`src/rtl/mem_arb_pkg.sv`:
```
// Shared types and constants for the fetch/data memory arbiter.
package mem_arb_pkg;

    typedef enum logic [1:0] {
        IDLE,
        BUSY_I,
        BUSY_D,
        RESP
    } arb_state_e;

    typedef enum logic {
        PORT_I,
        PORT_D
    } port_id_e;

    localparam int WAIT_CNT_W = 16;
    localparam int PERF_CNT_W = 32;

endpackage

```
`src/rtl/mem_arb_perf.sv`:
```
// Wrapping event counters for arbiter grants and request conflicts.
module mem_arb_perf
    import mem_arb_pkg::*;
(
    input  logic                  clk,
    input  logic                  rst,
    input  logic                  grant_i,
    input  logic                  grant_d,
    input  logic                  conflict,
    output logic [PERF_CNT_W-1:0] grant_i_cnt,
    output logic [PERF_CNT_W-1:0] grant_d_cnt,
    output logic [PERF_CNT_W-1:0] conflict_cnt
);

    logic [PERF_CNT_W-1:0] grant_i_cnt_q, grant_i_cnt_d;
    logic [PERF_CNT_W-1:0] grant_d_cnt_q, grant_d_cnt_d;
    logic [PERF_CNT_W-1:0] conflict_cnt_q, conflict_cnt_d;

    always_comb begin
        grant_i_cnt_d  = grant_i_cnt_q + PERF_CNT_W'(grant_i);
        grant_d_cnt_d  = grant_d_cnt_q + PERF_CNT_W'(grant_d);
        conflict_cnt_d = conflict_cnt_q + PERF_CNT_W'(conflict);
    end

    always_ff @(posedge clk or negedge rst) begin
        if (!rst) begin
            grant_i_cnt_q  <= '0;
            grant_d_cnt_q  <= '0;
            conflict_cnt_q <= '0;
        end else begin
            grant_i_cnt_q  <= grant_i_cnt_d;
            grant_d_cnt_q  <= grant_d_cnt_d;
            conflict_cnt_q <= conflict_cnt_d;
        end
    end

    assign grant_i_cnt  = grant_i_cnt_q;
    assign grant_d_cnt  = grant_d_cnt_q;
    assign conflict_cnt = conflict_cnt_q;

endmodule

```
`src/rtl/mem_arbiter.sv`:
```
// Fetch/data arbiter in front of one backing memory, with ack timeout and sticky err.
// Define MEM_ARB_PERF_EN to add grant/conflict performance counters.
module mem_arbiter
    import mem_arb_pkg::*;
#(
    parameter int ADDRESS_WIDTH = 32,
    parameter int DATA_WIDTH    = 32,
    parameter int TIMEOUT       = 255
) (
    input  logic                      clk,
    input  logic                      rst,
    input  logic                      if_req,
    input  logic [ADDRESS_WIDTH-1:0]  if_addr,
    output logic [DATA_WIDTH-1:0]     if_rdata,
    output logic                      if_ready,
    input  logic                      d_req,
    input  logic                      d_we,
    input  logic [DATA_WIDTH/8-1:0]   d_be,
    input  logic [ADDRESS_WIDTH-1:0]  d_addr,
    input  logic [DATA_WIDTH-1:0]     d_wdata,
    output logic [DATA_WIDTH-1:0]     d_rdata,
    output logic                      d_ready,
    output logic                      mem_req,
    output logic                      mem_we,
    output logic [DATA_WIDTH/8-1:0]   mem_be,
    output logic [ADDRESS_WIDTH-1:0]  mem_addr,
    output logic [DATA_WIDTH-1:0]     mem_wdata,
    input  logic [DATA_WIDTH-1:0]     mem_rdata,
    input  logic                      mem_ack,
    output logic                      err
`ifdef MEM_ARB_PERF_EN
    ,
    output logic [PERF_CNT_W-1:0]     grant_i_cnt,
    output logic [PERF_CNT_W-1:0]     grant_d_cnt,
    output logic [PERF_CNT_W-1:0]     conflict_cnt
`endif
);

    localparam int BE_WIDTH = DATA_WIDTH / 8;
    localparam logic [WAIT_CNT_W-1:0] TIMEOUT_CNT = WAIT_CNT_W'(TIMEOUT);

    arb_state_e                state_q, state_d;
    port_id_e                  last_q, last_d;
    logic [WAIT_CNT_W-1:0]     wait_cnt_q, wait_cnt_d;
    logic                      mem_req_q, mem_req_d;
    logic                      mem_we_q, mem_we_d;
    logic [BE_WIDTH-1:0]       mem_be_q, mem_be_d;
    logic [ADDRESS_WIDTH-1:0]  mem_addr_q, mem_addr_d;
    logic [DATA_WIDTH-1:0]     mem_wdata_q, mem_wdata_d;
    logic [DATA_WIDTH-1:0]     if_rdata_q, if_rdata_d;
    logic [DATA_WIDTH-1:0]     d_rdata_q, d_rdata_d;
    logic                      if_ready_q, if_ready_d;
    logic                      d_ready_q, d_ready_d;
    logic                      err_q, err_d;
    logic                      gnt_fetch, gnt_data, timeout_hit;
    logic [DATA_WIDTH-1:0]     capture;

    always_comb begin
        state_d     = state_q;
        last_d      = last_q;
        wait_cnt_d  = wait_cnt_q;
        mem_req_d   = mem_req_q;
        mem_we_d    = mem_we_q;
        mem_be_d    = mem_be_q;
        mem_addr_d  = mem_addr_q;
        mem_wdata_d = mem_wdata_q;
        if_rdata_d  = if_rdata_q;
        d_rdata_d   = d_rdata_q;
        if_ready_d  = 1'b0;
        d_ready_d   = 1'b0;
        err_d       = err_q;
        gnt_fetch   = 1'b0;
        gnt_data    = 1'b0;
        timeout_hit = (wait_cnt_q + WAIT_CNT_W'(1)) == TIMEOUT_CNT;
        capture     = mem_ack ? mem_rdata : '0;

        case (state_q)
            IDLE: begin
                // On a tie the port that did not win last time goes first.
                gnt_data  = d_req && (!if_req || last_q == PORT_I);
                gnt_fetch = if_req && !gnt_data;
                if (gnt_data) begin
                    state_d     = BUSY_D;
                    last_d      = PORT_D;
                    wait_cnt_d  = '0;
                    mem_req_d   = 1'b1;
                    mem_we_d    = d_we;
                    mem_be_d    = d_be;
                    mem_addr_d  = d_addr;
                    mem_wdata_d = d_wdata;
                end else if (gnt_fetch) begin
                    state_d     = BUSY_I;
                    last_d      = PORT_I;
                    wait_cnt_d  = '0;
                    mem_req_d   = 1'b1;
                    mem_we_d    = 1'b0;
                    mem_be_d    = '1;
                    mem_addr_d  = if_addr;
                    mem_wdata_d = '0;
                end
            end
            BUSY_I, BUSY_D: begin
                wait_cnt_d = wait_cnt_q + WAIT_CNT_W'(1);
                // A timed-out transaction still completes, returning zero data.
                if (mem_ack || timeout_hit) begin
                    state_d   = RESP;
                    mem_req_d = 1'b0;
                    if (!mem_ack) begin
                        err_d = 1'b1;
                    end
                    if (state_q == BUSY_I) begin
                        if_rdata_d = capture;
                        if_ready_d = 1'b1;
                    end else begin
                        d_rdata_d = capture;
                        d_ready_d = 1'b1;
                    end
                end
            end
            RESP: begin
                state_d = IDLE;
            end
            default: begin
                state_d = IDLE;
            end
        endcase
    end

    always_ff @(posedge clk or negedge rst) begin
        if (!rst) begin
            state_q     <= IDLE;
            last_q      <= PORT_I;
            wait_cnt_q  <= '0;
            mem_req_q   <= 1'b0;
            mem_we_q    <= 1'b0;
            mem_be_q    <= '0;
            mem_addr_q  <= '0;
            mem_wdata_q <= '0;
            if_rdata_q  <= '0;
            d_rdata_q   <= '0;
            if_ready_q  <= 1'b0;
            d_ready_q   <= 1'b0;
            err_q       <= 1'b0;
        end else begin
            state_q     <= state_d;
            last_q      <= last_d;
            wait_cnt_q  <= wait_cnt_d;
            mem_req_q   <= mem_req_d;
            mem_we_q    <= mem_we_d;
            mem_be_q    <= mem_be_d;
            mem_addr_q  <= mem_addr_d;
            mem_wdata_q <= mem_wdata_d;
            if_rdata_q  <= if_rdata_d;
            d_rdata_q   <= d_rdata_d;
            if_ready_q  <= if_ready_d;
            d_ready_q   <= d_ready_d;
            err_q       <= err_d;
        end
    end

    assign if_rdata  = if_rdata_q;
    assign if_ready  = if_ready_q;
    assign d_rdata   = d_rdata_q;
    assign d_ready   = d_ready_q;
    assign mem_req   = mem_req_q;
    assign mem_we    = mem_we_q;
    assign mem_be    = mem_be_q;
    assign mem_addr  = mem_addr_q;
    assign mem_wdata = mem_wdata_q;
    assign err       = err_q;

`ifdef MEM_ARB_PERF_EN
    logic conflict;
    assign conflict = (state_q == IDLE) && if_req && d_req;

    mem_arb_perf u_perf (
        .clk          (clk),
        .rst          (rst),
        .grant_i      (gnt_fetch),
        .grant_d      (gnt_data),
        .conflict     (conflict),
        .grant_i_cnt  (grant_i_cnt),
        .grant_d_cnt  (grant_d_cnt),
        .conflict_cnt (conflict_cnt)
    );
`endif

endmodule
```
`config.mk`:
```
export PLATFORM = ihp-sg13g2
export DESIGN_NAME = mem_arbiter
export DESIGN_NICKNAME = d
export VERILOG_FILES = /design/src/rtl/mem_arb_pkg.sv /design/src/rtl/mem_arb_perf.sv /design/src/rtl/mem_arbiter.sv
export SDC_FILE = /design/constraint.sdc
export NUM_CORES = 1
export LEC_CHECK = 0
export ABC_CLOCK_PERIOD_IN_PS = 1860
export BUFFER_PORTS_ARGS = -buffer_cell sg13g2_buf_2
export CORE_UTILIZATION = 45
export CTS_BUF_LIST = sg13g2_buf_16
export DETAILED_ROUTE_END_ITERATION = 8
export PLACE_DENSITY = 0.74
export SLEW_MARGIN = 5
export SYNTH_ARGS = -nofsm -noshare
export SYNTH_HDL_FRONTEND = slang
export SYNTH_SLANG_ARGS = --single-unit
export TNS_END_PERCENT = 1
```
`constraint.sdc`:
```
create_clock -name clk -period 1.86 [get_ports clk]
set_clock_uncertainty 0.1 [all_clocks]
set_input_delay 0.093 -clock clk [delete_from_list [all_inputs] [get_ports clk]]
set_output_delay 0.093 -clock clk [all_outputs]
set_load 0.01 [all_outputs]
```
Word level (Yosys, flattened, before mapping) --
Index checks and enable logic that the tools add are counted.
Operators by class: $add $sub $neg 1, multipliers 0, divide/modulo/power cells 0, order comparisons 0, equality and inequality tests 6, shift-type cells 0, mux-type cells 27, bitwise logic cells 3, reduce and logical (&&, ||, !) cells 17
Operators by type and width (count):
- two-way mux 32 bit | 5
- two-way mux 16 bit | 2
- case mux 16 bit (2 select lines) | 1
- adder 16 x 1 -> 16 bit, second input constant | 1
- equality test 16 x 8 -> 1 bit, second input constant | 1
- two-way mux 1 bit | 12
- AND reduction 3 bit | 4
- two-way mux 4 bit | 2
- two-way mux 2 bit | 3
- case mux 2 bit (3 select lines) | 1
- AND reduction 2 bit | 3
- equality test 2 bit, second input constant | 2
- nonzero test 2 bit | 2
- != test 3 bit, second input constant | 1
- NOT 1 bit | 3
- equality test 2 x 1 -> 1 bit, second input constant | 1
- logical AND 1 bit | 2
- logical NOT 1 bit | 2
- logical NOT 2 bit | 1
- logical OR 1 bit | 2
- != test 2 bit, second input constant | 1
- case mux 1 bit (2 select lines) | 1
- OR reduction 2 bit | 1
Word-level totals: bits in registers 156, bits in latches 0, RAM bits 0, memory bits (read-only) 0, word-level logic and storage cells 67, memories kept 0

Longest topological paths before layout --
Gate-level depths: netlist (run 1).
depth after elaboration 8, depth in mapped cells 10

Worst setup path after synthesis (run 1) --
OpenSTA, ideal clock, no wires.
path type reg-to-reg, from register wait_cnt_q[0], to register if_rdata_q[23], in the netlist if_rdata[23], setup time 0.119 ns, data arrival time 1.165 ns, required time 1.641 ns, path slack 0.476 ns, cell stages (with the launch flop) 11, clock period less this slack 1.384 ns, path through dfrbpq_1 -> buf_16 -> nand4_1 -> buf_2 -> nor3_2 -> buf_8 -> a21o_2 -> a21oi_1 -> buf_8 -> buf_16 -> a21o_1
Between the ends: word-level cells in the longest chain between the ends 4
RTL lines:
- start: declaration | RTL line mem_arbiter.sv:44 | logic [WAIT_CNT_W-1:0] wait_cnt_q, wait_cnt_d;
- start signal: assignment | RTL line mem_arbiter.sv:147 | wait_cnt_q <= wait_cnt_d;
- adder 16 x 1 -> 16 bit | RTL line mem_arbiter.sv:74 | timeout_hit = (wait_cnt_q + WAIT_CNT_W'(1)) == TIMEOUT_CNT;
- equality test 16 x 8 -> 1 bit | RTL line mem_arbiter.sv:74
- logical OR 1 bit | RTL line mem_arbiter.sv:105 | if (mem_ack || timeout_hit) begin
- AND reduction 3 bit (no source line)
- end signal: assignment | RTL line mem_arbiter.sv:153 | if_rdata_q <= if_rdata_d;
- end: declaration | RTL line mem_arbiter.sv:50 | logic [DATA_WIDTH-1:0] if_rdata_q, if_rdata_d;
No other way between the ends. A chain may end at the register's enable or synchronous reset.

Final worst setup path (run 1) --
from register last_q, to register mem_addr_q[7], in the netlist mem_addr[7]
Between the ends: word-level cells in the longest chain between the ends 7
RTL lines:
- start: declaration | RTL line mem_arbiter.sv:43 | port_id_e last_q, last_d;
- start signal: assignment | RTL line mem_arbiter.sv:146 | last_q <= last_d;
- NOT 1 bit * | RTL line mem_arbiter.sv:80 | gnt_data = d_req && (!if_req || last_q == PORT_I);
- logical OR 1 bit * | RTL line mem_arbiter.sv:80
- logical AND 1 bit * | RTL line mem_arbiter.sv:80
- logical NOT 1 bit | RTL line mem_arbiter.sv:81 | gnt_fetch = if_req && !gnt_data;
- logical AND 1 bit | RTL line mem_arbiter.sv:81
- nonzero test 2 bit (no source line)
- AND reduction 2 bit (no source line)
- end signal: assignment | RTL line mem_arbiter.sv:151 | mem_addr_q <= mem_addr_d;
- end: declaration | RTL line mem_arbiter.sv:48 | logic [ADDRESS_WIDTH-1:0] mem_addr_q, mem_addr_d;
Mark *: on every way between the ends. The rest lies on a longest branch, timed or not.

==> results of run 1 <==
## synth_stat cells
library cell / number / area, um2
nor2_1: 13 / 94.3
a21o_1: 72 / 914
xor2_1: 2 / 29.0
nor3_2: 1 / 16.3
or4_1: 2 / 29.0
nor2b_1: 2 / 18.1
a221oi_1: 2 / 29.0
nand4_1: 5 / 54.4
inv_1: 47 / 256
mux2_1: 64 / 1160
a21oi_2: 1 / 14.5
and4_2: 1 / 16.3
buf_4: 5 / 72.6
o21ai_1: 18 / 163
or3_1: 1 / 12.7
and3_1: 3 / 38.1
and2_1: 69 / 626
nor4_1: 4 / 43.5
buf_8: 8 / 189
a21oi_1: 8 / 72.6
a22oi_1: 38 / 412
buf_2: 9 / 81.6
xnor2_1: 1 / 14.5
a21o_2: 1 / 14.5
and4_1: 1 / 14.5
buf_1: 20 / 145
nor4_2: 1 / 21.8
dfrbpq_1: 156 / 7640
or2_1: 1 / 9.07
nand2b_1: 2 / 18.1
nor3_1: 7 / 63.5
nand3_1: 9 / 81.6
nand2_1: 11 / 79.8
buf_16: 4 / 181
## metal layers
| layer | part of all wire (%) | GRT usage [%] |
|---|---|---|
| Metal2 | 55 | 29.0 |
| Metal3 | 41 | 16.4 |
| Metal4 | 3.7 | 0.647 |
| Metal5 | 0 | 0 |
## sequential cells by signal (all words and copies together) (netlist names)
register and flops:
state_q 2, if_ready 1, d_rdata 32, if_rdata 32
mem_be 4, mem_we 1, mem_req 1, err 1
last_q 1, mem_wdata 32, wait_cnt_q 16, d_ready 1
mem_addr 32
## stage by stage
step / total power, mW / worst slack (ns)
2_1_floorplan: 9.35 / 0.476
3_3_place_gp: 10.9 / 0.243
3_5_place_dp: 11.0 / 0.172
4_1_cts: 16.4 / 0.140
5_1_grt: 17.2 / 0.0112
6_report: 16.5 / 0.180
## final cells by class
cell class                      count  area share, %
Sequential cell                   156           39.1
Timing Repair Buffer              490           27.3
Multi-Input combinational cell    340           20.8
Clock buffer                       49           11.4
Inverter                           47           1.31
Clock inverter                      4          0.111
## kinds of logic after synthesis
logic type	after synthesis	share of synthesized area (%)
multiplexers	64	9.19
XOR/XNOR	3	0.345
AND/OR/NAND/NOR	133	9.80
flip-flops	156	60.5
AO/OA/AOI/OAI	140	12.8
buffers and inverters	93	7.33
## worst max path at each step
stage | depth (start not counted) | slack (ns) | from | to
after global placement | 6 | 0.24 | wait_cnt_q[2] | if_rdata[25]
after detailed placement | 6 | 0.17 | wait_cnt_q[1] | if_rdata[27]
final | 6 | 0.18 | last_q | mem_addr[7]
after CTS | 6 | 0.14 | wait_cnt_q[1] | if_rdata[14]
after floorplan | 10 | 0.48 | wait_cnt_q[0] | if_rdata[23]
after global routing | 6 | 0.01 | wait_cnt_q[1] | if_rdata[14]
## worst max-delay path: cells and delay by family (launching register included)
kind | cells | cell delay, ns
AOI/OAI and AO/OA | 1 | 0.20
muxes | 2 | 0.33
buffers and inverters | 3 | 0.76
DFF | 1 | 0.17
## where the power goes
group	internal [mW]	switching, mW
Clock	3.82	1.38
Sequential	6.60	0.577
Combinational	2.16	1.99
Total	12.6	3.96
## what timing repair did
item,in CTS,in global routing
hold buffers,135,0
gates resized for setup,0,0
endpoints found under the hold margin,136,0
==> results.md, run 1 <==
* Final hold violations at 0
* Hold Startpoint: d_req
* WS Path Type: reg2reg
* Yosys cell types at 34
* DR WL Metal3 at ~15000 um
* Post-Syn Instances at just under 600
* Vias in the first global route at approximately 6600
* Worst Hold Path EP: state_q[1]
* Worst Reg-to-Reg Cells at 6
* Leak at between 700 and 800 nW
* Post-DP HPWL at 21900 um
* CP Cell Sequence: a21oi_1 > buf_8 > buf_1 > mux2_1 > dlygate4sd3_1 > mux2_1
* Net count after synthesis at just over 700
* Gr ovfl total at 0
* Post-CTS Setup Inserts at 0
* First-pass GRT wire length at 52000 um
* Routed vias at 6392
* Cells after DPL at between 800 and 900
* Syn Area/Cell at between 20 and 25 um2
* Num CTS Buffers at 49
* #FFs+latches synth at 156
* Final net count at roughly 1200
* End-of-flow core utilization at a little under three quarters
* Footprint of the multi-input gates at slightly above 0.004 mm2
* CTS tree: done
* Deepest clock path buffer count at 3
* Clock Sinks at approximately 160
* Max-fanout violation count at 1
* N_taps at 0
* DRT Pass-1 Iters at 4
* R2r endpoint: mem_addr[7]
* Routed wire per std cell at about 32 um
* Violated checks: max-fanout violations
* CP max stage delay at about 0.39 ns
* Max VDD drop at roughly 0.012 V
* Average via count per standard cell at slightly below 6
* Ports at approximately 280
* Clock root buffer master: buf_16
* Max_cap viols at 0
* Core area at between 0.02 and 0.03 mm2
* Initial antenna violation count at 0
* Non-Filler Instances at 1086
* Clock transition at path regs at around 0.02 ns
* Antenna cells at 0
* Tmin final at 1.68 ns
* Metal4 routed WL at roughly 1300 um
* Cell Area, Synth at 0.0126 mm2
* Hold WS at 0.120 ns
* FP Rows at 43
* Chip Height at between 200 and 250 um
* Share of cells above drive strength 1 at a little under a third
* Worst-skew pair later-pin latency at just under 0.3 ns
* Area Overhead vs Synth at 54.7%
* Hold Path Cell Cnt at 5
* Hold WC Path Type: in2reg
* Metal2 wire length at around 19000 um
* Initial DRC Count at approximately 370
* Post-synthesis sequential area ratio at approximately three fifths
* Critical Path RT at slightly below 2 ns
* Port-buffer cells at 274
* Tightest Pin Transition at between 0.3 and 0.4 ns
* R2r setup slk at about 0.18 ns
* Die footprint at just over 0.04 mm2
* Cell mode on critical path: mux2_1
* Most frequent cells in the layout: 280 x buf_2, 156 x dfrbpq_1, 135 x dlygate4sd3_1, 72 x a21o_1, 70 x buf_1
* Fill cells at 1029
* Slowest cell on the critical path: dlygate4sd3_1
* Final instance area at 0.0195 mm2
* Max Slew Vio Count at 0
* Crit-path max FO at 8
* Pwr per Cell Area at 846 mW/mm2
* Period Utilization, post-route at about nine tenths
* RePlAce Congestion at roughly 0.61
* Drt drc at 0
* Detail Route Antenna Nets at 0
* Synth warn at 1
* Crit end category: flip-flop
* RSZ-0062 raised after global routing: false
* CTS H-Tree Depth at 5
* Starting Density at between 40% and 50%
* Startpoint class of the critical path: flip-flop
* Die W at between 200 and 250 um
* Commonest non-fill, non-tap cell in the layout: buf_2
* Largest net degree at the start of global routing at 17
* Rel. slew slack at 87.0%
* Final setup violation count at 0
* Detailed-route wire length at ~35000 um
* Reg2reg start: last_q
* Crit path DAT at 1.75 ns
* Max Fclk at 595 MHz
* Status: complete, but fails checks
* Placed standard-cell area at about 0.015 mm2
* Seq. cell area at about 0.0076 mm2
* Total GRT Usage at 11.1%
* Final setup TNS at 0 ns
Note: power is estimated with default switching activity, not from simulation.
==> inputs of run 2 (changes only) <==
- RECOVER_POWER: unset -> 100
==> results.md, run 2 (synthesis results as in run 1) <==
* Max Slew Vio Count at 0 (unchanged)
* Die footprint at 0.0410 mm2 (unchanged)
* DRT Pass-1 Iters at 4 (unchanged)
* N_taps at 0 (unchanged)
* Violated checks: max-fanout violations
* Post_cts resized at 0 (unchanged)
* Routed vias at 6345 (-0.74%)
* Period Utilization, post-route at 90.4% (about the same)
* CTS H-Tree Depth at 5 (unchanged)
* Hold WC Path Type: in2reg
* Reg2reg start: last_q
* Initial DRC Count at 306 (-17%)
* Placed standard-cell area at 0.0151 mm2 (unchanged)
* Die W at 203 um (unchanged)
* Final setup violation count at 0 (unchanged)
* Max Fclk at 595 MHz (about the same)
* R2r setup slk at 0.18 ns (about the same)
* Tmin final at 1.68 ns (+0.000495 ns)
* Crit end category: flip-flop
* Deepest clock path buffer count at 3 (unchanged)
* Hold Path Cell Cnt at 5 (unchanged)
* Chip Height at 203 um (unchanged)
* Detailed-route wire length at 35100 um (-0.13%)
* Critical Path RT at 1.93 ns (about the same)
* Worst-skew pair later-pin latency at 0.29 ns (about the same)
* Cell mode on critical path: mux2_1
* Hold Startpoint: d_req
* Leak at 702 nW (-0.48%)
* Worst Hold Path EP: state_q[1]
* Ports at 275 (unchanged)
* Rel. slew slack at 87.0% (about the same)
* Average via count per standard cell at 5.84 (-0.74%)
* WS Path Type: reg2reg
* Status: complete, but fails checks
* Commonest non-fill, non-tap cell in the layout: buf_1
* Slowest cell on the critical path: dlygate4sd3_1
* Antenna cells at 0 (unchanged)
* Detail Route Antenna Nets at 0 (unchanged)
* DR WL Metal3 at 14500 um (+0.21%)
* Most frequent cells in the layout: 216 x buf_1, 156 x dfrbpq_1, 136 x buf_2, 135 x dlygate4sd3_1, 72 x a21o_1
* Max layer used: Metal4
* Worst Reg-to-Reg Cells at 7 (+1)
* Max-fanout violation count at 1 (unchanged)
* Pwr per Cell Area at 843 mW/mm2 (-0.40%)
* Final setup TNS at 0 ns (unchanged)
* Crit path DAT at 1.75 ns (about the same)
* Max_cap viols at 0 (unchanged)
* Tightest Pin Transition at 0.327 ns (+0.00184 ns)
* Final worst slack at 0.179 ns (-0.000495 ns)
* CTS tree: done
* Initial antenna violation count at 0 (unchanged)
* Metal4 routed WL at 1260 um (-4.6%)
* Area Overhead vs Synth at 52.4%
* Final hold violations at 0 (unchanged)
* First-pass GRT wire length at 52000 um (unchanged)
* CP Cell Sequence: a21oi_1 > buf_8 > buf_1 > buf_4 > mux2_1 > dlygate4sd3_1 > mux2_1
* Clock transition at path regs at 0.02 ns (about the same)
* Pre-CTS WS at 0.172 ns (unchanged)
* Max VDD drop at 0.0128 V (+8.5%)
* Post-CTS Setup Inserts at 0 (unchanged)
* Starting Density at 46.5% (unchanged)
* Startpoint class of the critical path: flip-flop
* Routed wire per std cell at 32.3 um (-0.13%)
* Final net count at 1222 (unchanged)
* End-of-flow core utilization at 70.9% (-1.1 points)
* Num CTS Buffers at 49 (unchanged)
* Largest net degree at the start of global routing at 17 (unchanged)
* Post-DP HPWL at 21900 um (unchanged)
* Clock Sinks at 156 (unchanged)
* R2r endpoint: mem_addr[24]
* Core area at 0.0272 mm2 (unchanged)
* Final instance area at 0.0192 mm2 (-1.5%)
* Cells after DPL at 898 (unchanged)
* Crit-path max FO at 8 (unchanged)
* Metal2 wire length at 19300 um (about the same)
* RePlAce Congestion at 0.610 (unchanged)
* CP max stage delay at 0.39 ns (about the same)
* Non-Filler Instances at 1086 (unchanged)
* Drt drc at 0 (unchanged)
* Vias in the first global route at 6602 (unchanged)
* FP Rows at 43 (unchanged)
* Total GRT Usage at 11.1% (unchanged)
* Share of cells above drive strength 1 at 17.6% (-14 points)
* Clock root buffer master: buf_16
* Port-buffer cells at 274 (unchanged)
* RSZ-0062 raised after global routing: false
* Gr ovfl total at 0 (unchanged)
## run 2: cell types whose count changed in the layout (fill, tap and decap cells not counted)
cell / change
nor3_2: -1
buf_2: -144
nor4_2: -1
buf_4: -2
buf_1: +146
nor3_1: +1
nor4_1: +1
## run 2: power breakdown
part / internal, mW / switching (mW)
sequential: 6.60 / 0.557
clock: 3.82 / 1.39
combinational: 1.87 / 1.99
total: 12.3 / 3.93
## run 2: critical path, delay by kind of cell (launching register included)
kind / cells / cell delay [ns]
buffers and inverters: 4 / 0.78
muxes: 2 / 0.31
AOI/OAI and AO/OA: 1 / 0.20
DFF: 1 / 0.17
## run 2: how the worst max path moves through the flow
stage,endpoint,cells past startpoint,start
2_1_floorplan,if_rdata[23],10,wait_cnt_q[0]
3_3_place_gp,if_rdata[25],6,wait_cnt_q[2]
3_5_place_dp,if_rdata[27],6,wait_cnt_q[1]
4_1_cts,if_rdata[14],6,wait_cnt_q[1]
5_1_grt,if_rdata[14],6,wait_cnt_q[1]
6_report,mem_addr[24],7,last_q
## run 2: stage by stage
| stage | hold WS (ns) | total power, mW |
|---|---|---|
| detailed placement | 0.155 | 11.0 |
| finish | 0.126 | 16.2 |
| floorplan | 0.0899 | 9.35 |
| global placement | 0.157 | 10.9 |
| CTS | 0.115 | 16.4 |
| global route | 0.156 | 16.8 |
## run 2: layout make-up
class,count,area (um2)
fillers,1123,7900
flip-flops and latches,156,7640
repair buffers,490,5060
multi-input cells,340,4050
clock buffers,49,2220
inverters,47,256
clock inverters,4,21.8
## run 2: what timing repair did
item | CTS | global route
endpoints found under the setup margin | 0 | 0
hold endpoints to repair | 136 | 0
hold buffers | 135 | 0
## run 2: per-layer routing
layer | vias up | track usage, %
Metal5 | - | 0
Metal4 | 0 | 0.647
Metal3 | 181 | 16.4
Metal1 | 3145 | -
Metal2 | 3019 | 29.0
